--- config.mk ---
export PLATFORM = ihp-sg13g2
export DESIGN_NAME = timer_mc
export DESIGN_NICKNAME = d
export VERILOG_FILES = /design/src/rtl/timer_pkg.sv /design/src/rtl/timer_channel.sv /design/src/rtl/timer_mc.sv
export SDC_FILE = /design/constraint.sdc
export NUM_CORES = 1
export LEC_CHECK = 0
export ABC_CLOCK_PERIOD_IN_PS = 1600
export BUFFER_PORTS_ARGS = -buffer_cell sg13g2_buf_2
export CORE_MARGIN = 20
export CORE_UTILIZATION = 42
export CTS_CLUSTER_DIAMETER = 100
export CTS_CLUSTER_SIZE = 4
export DETAILED_ROUTE_END_ITERATION = 7
export SYNTH_ARGS = -nofsm -noshare
export SYNTH_HDL_FRONTEND = slang
export SYNTH_SLANG_ARGS = --single-unit
--- constraint.sdc ---
create_clock -name clk -period 1.6 [get_ports clk]
set_input_delay 0.4 -clock clk [delete_from_list [all_inputs] [get_ports clk]]
set_output_delay 0.4 -clock clk [all_outputs]
set_load 0.05 [all_outputs]
--- src/rtl/timer_pkg.sv ---
// Shared constants for the multi-channel timer: register selects, mode
// encodings and CTRL bit positions.
package timer_pkg;

  typedef enum logic [1:0] {
    ADD_CTRL   = 2'd0,
    ADD_PRESET = 2'd1,
    ADD_COUNT  = 2'd2,
    ADD_STATUS = 2'd3
  } reg_sel_e;

  localparam logic [1:0] MODE_ONESHOT = 2'b00;
  localparam logic [1:0] MODE_RELOAD  = 2'b01;
  localparam logic [1:0] MODE_FREE    = 2'b10;

  localparam int CTRL_EN      = 0;
  localparam int CTRL_MODE_LO = 1;
  localparam int CTRL_MODE_HI = 2;
  localparam int CTRL_IM      = 3;
  localparam int CTRL_PSC_LO  = 8;
  localparam int CTRL_PSC_HI  = 15;

endpackage

--- src/rtl/timer_channel.sv ---
// One timer channel: CTRL/PRESET/COUNT registers, tick generation and the
// pending-set pulse. Optional 8-bit prescaler under TIMER_PRESCALE_EN.
module timer_channel
  import timer_pkg::*;
#(
  parameter int WIDTH = 32
) (
  input  logic             clk,
  input  logic             rst,
  input  logic             ctrl_we_i,
  input  logic             preset_we_i,
  input  logic             count_we_i,
  input  logic [31:0]      wdata_i,
  output logic [31:0]      ctrl_o,
  output logic [WIDTH-1:0] preset_o,
  output logic [WIDTH-1:0] count_o,
  output logic             set_pend_o
);

  logic             en_q, en_d;
  logic [1:0]       mode_q, mode_d;
  logic             im_q, im_d;
  logic [WIDTH-1:0] preset_q, preset_d;
  logic [WIDTH-1:0] count_q, count_d;
  logic             tick;
  logic             any_we;
  logic [7:0]       psc_rd;
  logic             unused_wdata;

  assign unused_wdata = ^wdata_i;
  assign any_we       = ctrl_we_i | preset_we_i | count_we_i;

`ifdef TIMER_PRESCALE_EN
  logic [7:0] psc_q, psc_d;
  logic [7:0] pcnt_q, pcnt_d;

  always_comb begin
    psc_d  = psc_q;
    pcnt_d = pcnt_q;
    if (ctrl_we_i) begin
      psc_d  = wdata_i[CTRL_PSC_HI:CTRL_PSC_LO];
      pcnt_d = wdata_i[CTRL_PSC_HI:CTRL_PSC_LO];
    end else if (en_q) begin
      pcnt_d = (pcnt_q == 8'd0) ? psc_q : pcnt_q - 8'd1;
    end
  end

  always_ff @(posedge clk) begin
    if (rst) begin
      psc_q  <= 8'd0;
      pcnt_q <= 8'd0;
    end else begin
      psc_q  <= psc_d;
      pcnt_q <= pcnt_d;
    end
  end

  assign tick   = en_q && (pcnt_q == 8'd0);
  assign psc_rd = psc_q;
`else
  assign tick   = en_q;
  assign psc_rd = 8'd0;
`endif

  // CPU writes take priority; a tick coinciding with any write is dropped
  always_comb begin
    en_d       = en_q;
    mode_d     = mode_q;
    im_d       = im_q;
    preset_d   = preset_q;
    count_d    = count_q;
    set_pend_o = 1'b0;
    if (ctrl_we_i) begin
      en_d   = wdata_i[CTRL_EN];
      mode_d = wdata_i[CTRL_MODE_HI:CTRL_MODE_LO];
      im_d   = wdata_i[CTRL_IM];
    end
    if (preset_we_i) begin
      preset_d = wdata_i[WIDTH-1:0];
      count_d  = wdata_i[WIDTH-1:0];
    end
    if (count_we_i) begin
      count_d = wdata_i[WIDTH-1:0];
    end
    if (tick && !any_we) begin
      case (mode_q)
        MODE_RELOAD: begin
          if (count_q == WIDTH'(1)) begin
            count_d    = '0;
            set_pend_o = 1'b1;
          end else if (count_q == '0) begin
            count_d = preset_q;
          end else begin
            count_d = count_q - WIDTH'(1);
          end
        end
        MODE_FREE: begin
          if (count_q == '1) begin
            count_d    = '0;
            set_pend_o = 1'b1;
          end else begin
            count_d = count_q + WIDTH'(1);
          end
        end
        default: begin
          if (count_q == WIDTH'(1)) begin
            count_d    = '0;
            set_pend_o = 1'b1;
            en_d       = 1'b0;
          end else if (count_q != '0) begin
            count_d = count_q - WIDTH'(1);
          end
        end
      endcase
    end
  end

  always_ff @(posedge clk) begin
    if (rst) begin
      en_q     <= 1'b0;
      mode_q   <= 2'b00;
      im_q     <= 1'b0;
      preset_q <= '0;
      count_q  <= '0;
    end else begin
      en_q     <= en_d;
      mode_q   <= mode_d;
      im_q     <= im_d;
      preset_q <= preset_d;
      count_q  <= count_d;
    end
  end

  assign ctrl_o   = {16'd0, psc_rd, 4'd0, im_q, mode_q, en_q};
  assign preset_o = preset_q;
  assign count_o  = count_q;

endmodule

--- src/rtl/timer_mc.sv ---
// Multi-channel device-bus timer: address decode, shared pending/W1C,
// read mux and irq. Define TIMER_PRESCALE_EN to enable per-channel prescalers.
module timer_mc
  import timer_pkg::*;
#(
  parameter int NCH   = 2,
  parameter int WIDTH = 32
) (
  input  logic        clk,
  input  logic        rst,
  input  logic [5:2]  add,
  input  logic        we,
  input  logic [31:0] din,
  output logic [31:0] dout,
  output logic        irq
);

  reg_sel_e         sel;
  logic [1:0]       ch;
  logic [NCH-1:0]   pend_q, pend_d;
  logic [NCH-1:0]   set_pend;
  logic [NCH-1:0]   im_vec;
  logic [NCH-1:0]   w1c;
  logic [31:0]      ctrl_rd   [NCH];
  logic [WIDTH-1:0] preset_rd [NCH];
  logic [WIDTH-1:0] count_rd  [NCH];

  assign sel = reg_sel_e'(add[3:2]);
  assign ch  = add[5:4];

  for (genvar g = 0; g < NCH; g++) begin : g_ch
    logic ch_we;
    assign ch_we = we && (int'(ch) == g);

    timer_channel #(
      .WIDTH(WIDTH)
    ) u_ch (
      .clk        (clk),
      .rst        (rst),
      .ctrl_we_i  (ch_we && (sel == ADD_CTRL)),
      .preset_we_i(ch_we && (sel == ADD_PRESET)),
      .count_we_i (ch_we && (sel == ADD_COUNT)),
      .wdata_i    (din),
      .ctrl_o     (ctrl_rd[g]),
      .preset_o   (preset_rd[g]),
      .count_o    (count_rd[g]),
      .set_pend_o (set_pend[g])
    );

    assign im_vec[g] = ctrl_rd[g][CTRL_IM];
  end

  // STATUS is timer-wide; a fresh pending-set wins over a same-cycle clear
  assign w1c    = (we && (sel == ADD_STATUS)) ? din[NCH-1:0] : '0;
  assign pend_d = (pend_q & ~w1c) | set_pend;

  always_ff @(posedge clk) begin
    if (rst) pend_q <= '0;
    else     pend_q <= pend_d;
  end

  assign irq = |(pend_q & im_vec);

  always_comb begin
    dout = '0;
    if (sel == ADD_STATUS) begin
      dout = 32'(pend_q);
    end else begin
      for (int i = 0; i < NCH; i++) begin
        if (int'(ch) == i) begin
          case (sel)
            ADD_CTRL:   dout = ctrl_rd[i];
            ADD_PRESET: dout = 32'(preset_rd[i]);
            ADD_COUNT:  dout = 32'(count_rd[i]);
            default:    dout = '0;
          endcase
        end
      end
    end
  end

endmodule
-- Yosys cells after proc, flatten, opt, wreduce, memory -nomap -nowiden
Cells that the tools add are included.
- equal/unequal tests: 12
- $add $sub $neg: 4
- bitwise gates (word level): 8
- muxes and demuxes: 40
- reductions and logical operators: 22
- operators with widths (cell ; number):
    $mux W32 ; 19
    $pmux W32 S3 ; 2
    $pmux W32 S2 ; 2
    $add A32 B1 Y32 const B ; 2
    $eq A32 B1 Y1 const B ; 2
    $eq A32 B32 Y1 const B ; 2
    $logic_not A32 Y1 ; 2
    $reduce_bool A32 Y1 ; 2
    $sub A32 B1 Y32 const B ; 2
    $mux W1 ; 16
    $logic_and A1 B1 Y1 ; 11
    $eq A2 B2 Y1 const B ; 5
    $eq A2 B1 Y1 const B ; 3
    $reduce_or A2 Y1 ; 3
    $and A2 B2 Y2 ; 2
    $logic_not A2 Y1 ; 2
    $or A1 B1 Y1 ; 4
    $logic_not A1 Y1 ; 2
    $mux W2 ; 1
    $not A2 Y2 ; 1
    $or A2 B2 Y2 ; 1
- input bits: 39
- output and inout bits: 33
- bits in registers: 138
- logic and storage cells: 97

-- Depth between registers and ports, before layout
Gate-level depths: netlist (run 1).
- depth in word-level cells: 9
- mapped depth: 11
- gate-level depth less buffers: 7

-- By module
Synthesis (run 1) repeated with hierarchy kept, for this count alone.
- cells, all modules: 1626
- area, all modules: 21878.3 µm²
- by module, submodules not included (module ; sequential area each (µm²) ; cells an instance ; times used ; area an instance (µm²)):
    timer_channel ; 3331.2 ; 702 ; 2 ; 9310.8
    timer_mc ; 98.0 ; 222 ; 1 ; 3256.7

-- Worst setup path before layout (run 1)
No wires, ideal clock.
- path type: input -> output
- from: input add[2] (netlist bit)
- to: output dout[16]
- stages: 7
- buffers on the path: 3
- required time: 1.200 ns
- path slack: -0.343 ns
- arrival time: 1.543 ns
- cell sequence: buf_2 > inv_1 > nor2_1 > buf_1 > buf_1 > a22oi_1 > o21ai_1
- cells in the longest elaborated chain, start to end: 5
- elaborated cells on any way between the ends: 9
- classes of those cells: eq/ne (3); mux (5); reduce/logical (1)
- ends and longest elaborated chain (item ; line ; RTL):
    from (decl) ; timer_mc.sv:11 ; input logic [5:2] add,
    $eq A2 B2 Y1 (tied with other cells) ; timer_mc.sv:71 ; case (sel)
    $pmux W32 S3 ; timer_mc.sv:71 ;
    $mux W32 (2 in series) ; timer_mc.sv:70 ; if (int'(ch) == i) begin
    $mux W32 * ; timer_mc.sv:66 ; if (sel == ADD_STATUS) begin
    to (decl) ; timer_mc.sv:14 ; output logic [31:0] dout,
Mark *: on every way between the ends. The rest lies on a longest branch, timed or not.

-- Worst setup path after layout (run 1)
- from: register g_ch[0].u_ch.count_q[1]
- to: register g_ch[0].u_ch.count_q[30]
- cells in the longest elaborated chain, start to end: 5
- elaborated cells on any way between the ends: 13
- classes of those cells: add/sub (2); eq/ne (2); mux (7); reduce/logical (2)
- ends and longest elaborated chain (item ; line ; RTL):
    from (decl) ; timer_channel.sv:24 ; logic [WIDTH-1:0] count_q, count_d;
    from (signal assigned) ; timer_channel.sv:130 ; count_q <= count_d;
    $sub A32 B1 Y32 (tied with other cells) ; timer_channel.sv:94, timer_channel.sv:111 ;
    $mux W32 (on tied branches) ; timer_channel.sv:110, timer_channel.sv:91 ;
    $mux W32 (on tied branches) ; timer_channel.sv:106, timer_channel.sv:88 ;
    $pmux W32 S2 * ; timer_channel.sv:86 ; case (mode_q)
    $mux W32 * ; timer_channel.sv:85 ; if (tick && !any_we) begin
Marked as above.
A chain may end at the register's enable or synchronous reset.

==> impl_results.rst, run 1 <==
.. list-table::
   :header-rows: 1

   * - Metric
     - Value
   * - Hold Fails Final Rpt
     - 0
   * - Fraction of layout cells with a size suffix above 1
     - 19.9%
   * - Area inside the core boundary
     - 47100 µm²
   * - Worst Slack Setup Final
     - -0.0775 ns
   * - Number of max-slew violations in the final report
     - 0
   * - Critical path data required time
     - 1.83 ns
   * - Violated checks
     - max-fanout violations, negative setup slack
   * - Power per cell area
     - 420 nW/µm²
   * - Clk sink count
     - 138
   * - Total congestion overflow
     - 0
   * - Max frequency
     - 0.596 GHz
   * - Root buf cell
     - sg13g2_buf_8
   * - Minimum hold slack
     - 0.237 ns
   * - Total routing usage reported by global routing
     - 11.8%
   * - Worst setup slack for register-to-register paths
     - -0.08 ns
   * - Clock network fraction of total power
     - 37.2%
   * - Post-synthesis sequential area ratio
     - 33.7%
   * - Maximum number of pins on one net before global-route repair
     - 17
   * - Flip-flop and latch count after synthesis
     - 138
   * - Compound-gate portion of the synthesized area
     - 24.7%
   * - Capturing point of the worst reg2reg path
     - g_ch[0].u_ch.count_o[30]
   * - Routed wirelength normalized by instance count
     - 29.4 µm
   * - I/O pin cnt
     - 72
   * - Arrival time reported for the critical path endpoint
     - 1.91 ns
   * - Overall die width
     - 259 µm
   * - Routed wire length
     - 61.5 mm
   * - Start of the worst register-to-register path
     - g_ch[0].u_ch.count_o[1]
   * - Area of the die
     - 66900 µm²
   * - Switching power share of the total
     - 23.2%
   * - Number of antenna violations at the first check in global routing
     - 0
   * - Power share of the sequential group
     - 41.8%
   * - Worst Setup Path Type
     - flip-flop to flip-flop
   * - LEAKAGE
     - 1.41 µW
   * - Starting density of the core
     - 42.7%
   * - Max Cap Violations
     - 0
   * - Share of cell area taken by muxes after synthesis
     - 2.53%
   * - Number of placement rows
     - 57
   * - Area overhead of the layout relative to synthesis
     - 38.1%
   * - Average cell area after synthesis
     - 13.0 µm²
   * - I/O Buffers
     - 71
   * - Hold buffer count at CTS
     - 0
   * - CTS tree
     - done
   * - Count of antenna-violating nets left after detailed routing
     - 0
   * - Number of warnings issued by yosys
     - 1
   * - Nature of the critical path endpoint
     - flip-flop
   * - Final HPWL from detailed placement
     - 48.4 mm
   * - Combinational family with the most area after synthesis
     - simple AND/OR/NAND/NOR gates
   * - Fin crit share
     - 105%
   * - Relative slew slack
     - 88.5%
   * - Clock latency of the later-clocked register in the worst-skew pair
     - 0.37 ns
   * - Number of max-fanout violations in the final report
     - 1
   * - H-tree depth
     - 5
   * - Net total in the final layout
     - 2119
   * - Simple-gate area share of the yosys netlist
     - 26.6%
   * - Largest fanout of any net on the critical path
     - 5
   * - Endpoint, Worst Hold
     - g_ch[0].u_ch.preset_o[31]
   * - Routed via count divided by cell count
     - 6.53
   * - Vias in the first global route
     - 12800
   * - Worst voltage drop across the vdd grid
     - 16.3 mV
   * - Reg clk slew, reported paths
     - 0.03 ns
   * - Status
     - finished, violations left
   * - Share of the synthesized netlist area taken by xor and xnor gates
     - 3.54%
   * - Final weighted congestion of routability-driven global placement
     - 0.512
   * - Synthesized area
     - 20100 µm²
   * - Transition at the pin with the smallest max-transition slack
     - 0.288 ns
   * - Global-route wire length before repair
     - 90.7 mm
   * - HP Class
     - input port to flip-flop
   * - Comb pwr share
     - 21.0%
   * - Distinct cell type count of the synthesized netlist
     - 34
   * - Startpoint class of the critical path
     - flip-flop
   * - Final worst clock skew
     - 0.00692 ns
   * - Pre-CTS setup slack
     - -0.237 ns
   * - Setup repair after global routing missed its margin
     - yes
   * - R2R cell count
     - 9
   * - Total iterations of the first detailed-routing run
     - 5
   * - Detailed-route via count
     - 13600
   * - Well Taps
     - 0
   * - Violation count after the first detailed-route iteration
     - 1126
   * - Antenna diode count
     - 0
   * - Net switching power of the design
     - 2700 µW
   * - Fillers
     - 2575
   * - Number of setup violations in the final report
     - 35
   * - Number of standard cells after synthesis
     - 1541
   * - Die Y-Extent
     - 259 µm
   * - Total CTS buffers
     - 49
   * - Internal Pwr Total
     - 8940 µW
   * - Final Critical Period
     - 1.68 ns
   * - Remaining design rule violation count
     - 0
   * - Maximum number of buffers from clock root to sink
     - 3
   * - Worst hold path stage count
     - 3
   * - Worst hold start
     - din[31]
==> stage by stage <==
| step | util [%] | power, µW | setup TNS, ns | cell area [µm²] | instances |
|---|---|---|---|---|---|
| after floorplan | - | 6110 | -0.621 | 21500 | 1678 |
| after detailed placement | 51.0 | 6830 | -10.67 | 24000 | 1970 |
| after global placement | 51.0 | 6810 | -6.95 | 24000 | 1969 |
| after global routing | 59.0 | 12000 | -6.19 | 27800 | 2088 |
| after CTS | 56.5 | 11300 | -0.623 | 26600 | 2063 |
| final | 59.0 | 11600 | -1.41 | 27800 | 2088 |
==> per-layer routing <==
| layer | global-route usage (%) | up-vias | routed length, µm |
|---|---|---|---|
| Metal2 | 30.1 | 6340 | 30400 |
| Metal4 | 0.352 | 18 | 5210 |
| Metal1 | - | 6519 | - |
| Metal3 | 18.1 | 761 | 25700 |
| Metal5 | 0 | - | 128 |
==> cell type report <==
| cell class | count | area (µm²) | share of cell area [%] |
|---|---|---|---|
| inverter | 39 | 240 | 0.863 |
| sequential | 138 | 6790 | 24.5 |
| timing repair buffer | 544 | 6320 | 22.8 |
| tie | 138 | 1000 | 3.61 |
| multi-input combinational | 1170 | 11800 | 42.7 |
| clock inverter | 10 | 54.4 | 0.196 |
| clock buffer | 49 | 1500 | 5.42 |
==> worst max-delay path: stages (launching register included) <==
cell	delay [ns]
sg13g2_dfrbpq_2	0.20
sg13g2_or4_1	0.23
sg13g2_buf_2	0.09
sg13g2_or4_1	0.26
sg13g2_buf_2	0.11
sg13g2_nor4_2	0.11
sg13g2_buf_2	0.15
sg13g2_nor2b_1	0.05
sg13g2_a221oi_1	0.20
sg13g2_a21oi_1	0.13
==> worst max-delay path by stage <==
stage	end	slack (ns)	depth (start not counted)	start
2_1_floorplan	dout[16]	-0.03	6	add[3]
3_3_place_gp	g_ch[0].u_ch.count_o[30]	-0.14	9	g_ch[0].u_ch.count_o[4]
3_5_place_dp	g_ch[1].u_ch.count_o[3]	-0.24	10	add[5]
4_1_cts	dout[1]	-0.05	8	g_ch[0].u_ch.count_o[1]
5_1_grt	g_ch[0].u_ch.count_o[8]	-0.19	10	g_ch[0].u_ch.count_o[1]
6_report	g_ch[0].u_ch.count_o[30]	-0.08	9	g_ch[0].u_ch.count_o[1]
==> power groups by stage <==
stage	registers, µW	clock network, µW	logic [µW]
CTS	4860	4330	2090
detailed placement	4900	0	1930
global route	4870	4510	2630
finish	4870	4330	2450
global placement	4890	0	1910
floorplan	4860	0	1250
==> cells in the mapped netlist, drive strengths merged <==
cell type,n,area (µm²)
nand4,27,294
and3,9,114
a221oi,65,943
nor3,36,334
nor4,23,305
nand3,47,426
or3,8,102
tiehi,1,7.26
nand2b,58,526
xor2,16,232
nor2,94,689
o21ai,134,1220
nor2b,17,154
xnor2,33,479
inv,39,212
nand2,221,1600
dfrbpq,138,6760
or2,13,118
mux2,28,508
a21o,20,254
a21oi,163,1480
and4,13,189
and2,35,318
a22oi,98,1060
buf,193,1590
or4,8,116
nand3b,4,50.8
==> logic make-up after synthesis <==
| kind of cell | count (synthesis) |
|---|---|
| flip-flops | 138 |
| XOR/XNOR | 49 |
| other | 1 |
| multiplexers | 28 |
| AND/OR/NAND/NOR | 613 |
| AO/OA/AOI/OAI | 480 |
| buffers and inverters | 232 |
==> repair_timing <==
action | in CTS | in global routing
setup buffers | 35 | 28
pin swaps | 49 | 108
resized for setup | 131 | 147
setup endpoints to repair | 90 | 94
==> flip-flops by register name, summed over array words and instances, names as in the netlist <==
register,cells
g_ch.u_ch.count_o,64
g_ch.u_ch.en_q,2
g_ch.u_ch.im_q,2
g_ch.u_ch.mode_q,4
g_ch.u_ch.preset_o,64
pend_q,2
==> placed cells by master (no fill, tap or decap), types with 65 or more instances in the layout <==
| cell | Yosys | routed |
|---|---|---|
| sg13g2_a21oi_1 | 162 | 147 |
| sg13g2_a221oi_1 | 65 | 65 |
| sg13g2_a22oi_1 | 98 | 98 |
| sg13g2_buf_1 | 143 | 266 |
| sg13g2_buf_2 | 37 | 138 |
| sg13g2_buf_8 | 3 | 107 |
| sg13g2_dfrbpq_1 | 138 | 124 |
| sg13g2_nand2_1 | 221 | 214 |
| sg13g2_nor2_1 | 92 | 84 |
| sg13g2_o21ai_1 | 134 | 134 |
| sg13g2_tiehi | 1 | 138 |
No activity file was read; power rests on OpenSTA's default activity.
==> inputs of run 2 (changes only) <==
ABC_CLOCK_PERIOD_IN_PS = 1800   (was 1600)
REMOVE_ABC_BUFFERS = 1   (was not set)
clock period = 1.8 ns   (was 1.6 ns; I/O delays follow)
==> run 2 against run 1 <==
Compared with the run above: the flow finishes with violations (max-fanout violations); sequential power is 11% lower; routed wire length is 3.7% lower; core utilization is 5.2 points lower; clock power is 11% lower; die area stayed put; first-iteration DRC count is 5.6% higher; clock skew is 0.0031 ns higher; clock-buffer cell count stayed put; power is 15% lower; non-clock buffer count is 135 lower; critical path type is now flip-flop to primary output; final cell count is 6.5% lower.
==> impl_results.rst, run 2 (synthesis results as in run 1) <==
.. list-table::
   :header-rows: 1

   * - Metric
     - Value
   * - Most common cell after layout, fill and taps aside
     - sg13g2_buf_1
   * - Maximum number of buffers from clock root to sink
     - 3 (unchanged)
   * - Final HPWL from detailed placement
     - 47.2 mm (-2.5%)
   * - WP buf/inv
     - 2 (-1)
   * - Metal3 demand-to-capacity share in global routing
     - 18.2% (+0.072 points)
   * - Number of max-fanout violations in the final report
     - 1 (unchanged)
   * - Fin crit share
     - 98.5%
   * - Metal2 Use GR
     - 28.7% (-1.4 points)
   * - Number of placement rows
     - 57 (unchanged)
   * - Number of max-slew violations in the final report
     - 0 (unchanged)
   * - Root buf cell
     - sg13g2_buf_8
   * - Nature of the critical path endpoint
     - primary output
   * - Routing layer with the top usage in global route
     - Metal2
   * - Detailed-route via count
     - 13000 (-4.5%)
   * - Total CTS buffers
     - 49 (unchanged)
   * - Max frequency
     - 0.564 GHz
   * - Metal4 Track Usage GR
     - 0.444% (+0.091 points)
   * - Clk sink count
     - 138 (unchanged)
   * - Count of antenna-violating nets left after detailed routing
     - 0 (unchanged)
   * - Post-Route Setup TNS
     - 0 ns (+1.41 ns)
   * - Slowest library cell on the worst path
     - sg13g2_dfrbpq_2
   * - Number of antenna violations at the first check in global routing
     - 0 (unchanged)
   * - Starting density of the core
     - 42.7% (unchanged)
   * - Startpoint class of the critical path
     - flip-flop
   * - Area inside the core boundary
     - 47100 µm² (unchanged)
   * - Critical path data required time
     - 1.35 ns (-0.48 ns)
   * - Total iterations of the first detailed-routing run
     - 7 (+2)
   * - Total congestion overflow
     - 0 (unchanged)
   * - Area of the multi-input gates
     - 11600 µm² (-2.0%)
   * - Register Area
     - 6770 µm² (-0.19%)
   * - Maximum number of pins on one net before global-route repair
     - 17 (unchanged)
   * - Routed wirelength normalized by instance count
     - 30.3 µm (+2.9%)
   * - Die Y-Extent
     - 259 µm (unchanged)
   * - Worst Setup Path Type
     - flip-flop to primary output
   * - Remaining design rule violation count
     - 0 (unchanged)
   * - Area of the die
     - 66900 µm² (unchanged)
   * - Reg clk slew, reported paths
     - 0.03 ns (about the same)
   * - Global-route wire length before repair
     - 88.4 mm (-2.5%)
   * - Transition at the pin with the smallest max-transition slack
     - 0.406 ns (+0.118 ns)
   * - Violated checks
     - max-fanout violations
   * - Final Critical Period
     - 1.77 ns
   * - Status
     - finished, violations left
   * - CTS tree
     - done
   * - Routed wire length
     - 59.2 mm (-3.7%)
   * - Area overhead of the layout relative to synthesis
     - 26.0%
   * - Final worst clock skew
     - 0.00999 ns (+0.00308 ns)
   * - Share of the core filled with cells
     - 53.8% (-5.2 points)
   * - Final weighted congestion of routability-driven global placement
     - 0.504 (-1.7%)
   * - Well Taps
     - 0 (unchanged)
   * - I/O pin cnt
     - 72 (unchanged)
   * - Net total in the final layout
     - 1984 (-6.4%)
   * - Max Cap Violations
     - 0 (unchanged)
   * - R2R cell count
     - 10 (+1)
   * - Most prevalent standard cell on the critical path
     - sg13g2_o21ai_1
   * - Antenna diode count
     - 0 (unchanged)
   * - Fraction of layout cells with a size suffix above 1
     - 13.3% (-6.6 points)
   * - Hold Fails Final Rpt
     - 0 (unchanged)
   * - HP Class
     - input port to flip-flop
   * - Fillers
     - 2799 (+8.7%)
   * - LEAKAGE
     - 1.49 µW (+5.9%)
   * - Routed via count divided by cell count
     - 6.67 (+2.1%)
   * - Setup repair after global routing missed its margin
     - yes
   * - Worst stage delay on the critical path
     - 0.25 ns (about the same)
   * - Vias in the first global route
     - 12300 (-4.1%)
   * - Cell family contributing the most delay on the critical path
     - compound AO/OA/AOI/OAI gates
   * - Arrival time reported for the critical path endpoint
     - 1.32 ns (-0.59 ns)
   * - Commonest cells after routing, fill and taps aside
     - 232 x sg13g2_buf_1, 220 x sg13g2_nand2_1, 161 x sg13g2_a21oi_1
   * - Levels on crit path
     - 5 (-4)
   * - Relative slew slack
     - 83.8% (-4.7 points)
   * - CP cell instances
     - inv_2 > o21ai_1 > a22oi_1 > o21ai_1 > buf_4
   * - Total routing usage reported by global routing
     - 11.5% (-0.27 points)
   * - I/O Buffers
     - 71 (unchanged)
   * - H-tree depth
     - 5 (unchanged)
   * - Worst voltage drop across the vdd grid
     - 20.6 mV (+26%)
   * - Largest fanout of any net on the critical path
     - 8 (+3)
   * - Overall die width
     - 259 µm (unchanged)
   * - Clock latency of the later-clocked register in the worst-skew pair
     - 0.38 ns (about the same)
   * - Number of setup violations in the final report
     - 0 (-100%)
   * - Power per cell area
     - 390 nW/µm² (-7.0%)
   * - Worst hold path stage count
     - 3 (unchanged)
   * - Violation count after the first detailed-route iteration
     - 1189 (+5.6%)
run 2: cell types whose count changed in the layout (fill, tap and decap cells not counted), sizes merged:
cell,change
buf,-135
run 2: path summary, 6_finish.rpt:
| path | startpoint | endpoint | slack [ns] |
|---|---|---|---|
| worst min-delay path | din[31] | g_ch[0].u_ch.preset_o[31] | 0.27 |
| worst min register to register | g_ch[0].u_ch.preset_o[8] | g_ch[0].u_ch.preset_o[8] | 0.32 |
| worst max register to register | g_ch[0].u_ch.count_o[0] | g_ch[0].u_ch.count_o[28] | 0.07 |
| worst max-delay path | g_ch[1].u_ch.mode_q[0] | dout[1] | 0.03 |
run 2: final cells by class:
cell class / instances / area share, %
Clock buffer: 49 / 5.94
Clock inverter: 10 / 0.215
Inverter: 39 / 0.918
Multi-Input combinational cell: 1170 / 45.9
Sequential cell: 138 / 26.8
Tie cell: 138 / 3.96
Timing Repair Buffer: 409 / 16.3
run 2: report_power, final:
part	internal [µW]	switching [µW]
registers	4270	52.3
logic	659	1040
clock network	2650	1200
total	7580	2290
run 2: metal layers:
layer / part of all wire, % / wire length, µm
Metal5: 0.084 / 50
Metal3: 44 / 26000
Metal4: 8.2 / 4850
Metal2: 48 / 28300
run 2: repair_timing:
action | 4_1_cts | 5_1_grt
endpoints found under the setup margin | 50 | 80
resized for setup | 53 | 45
hold endpoints to repair | 0 | 0
setup buffers | 2 | 18
hold buffers | 0 | 0
pin swaps | 6 | 21
run 2: worst min-delay path, delay by kind of cell:
family,cells,cell delay [ns]
AO/OA/AOI/OAI,1,0.05
AND/OR/NAND/NOR,1,0.04
buffers and inverters,1,0.07
run 2: through the flow:
step,cells,setup slack [ns],hold slack [ns],instance area (µm²),total power (µW)
final,1953,0.0272,0.272,25300,9870
after CTS,1936,-0.0233,0.246,24900,9760
after global routing,1953,-0.0476,0.244,25300,10200
after detailed placement,1875,-0.122,0.313,23000,5910
after global placement,1875,-0.0728,0.309,23000,5890
after floorplan,1485,-1.36,0.276,19500,5240
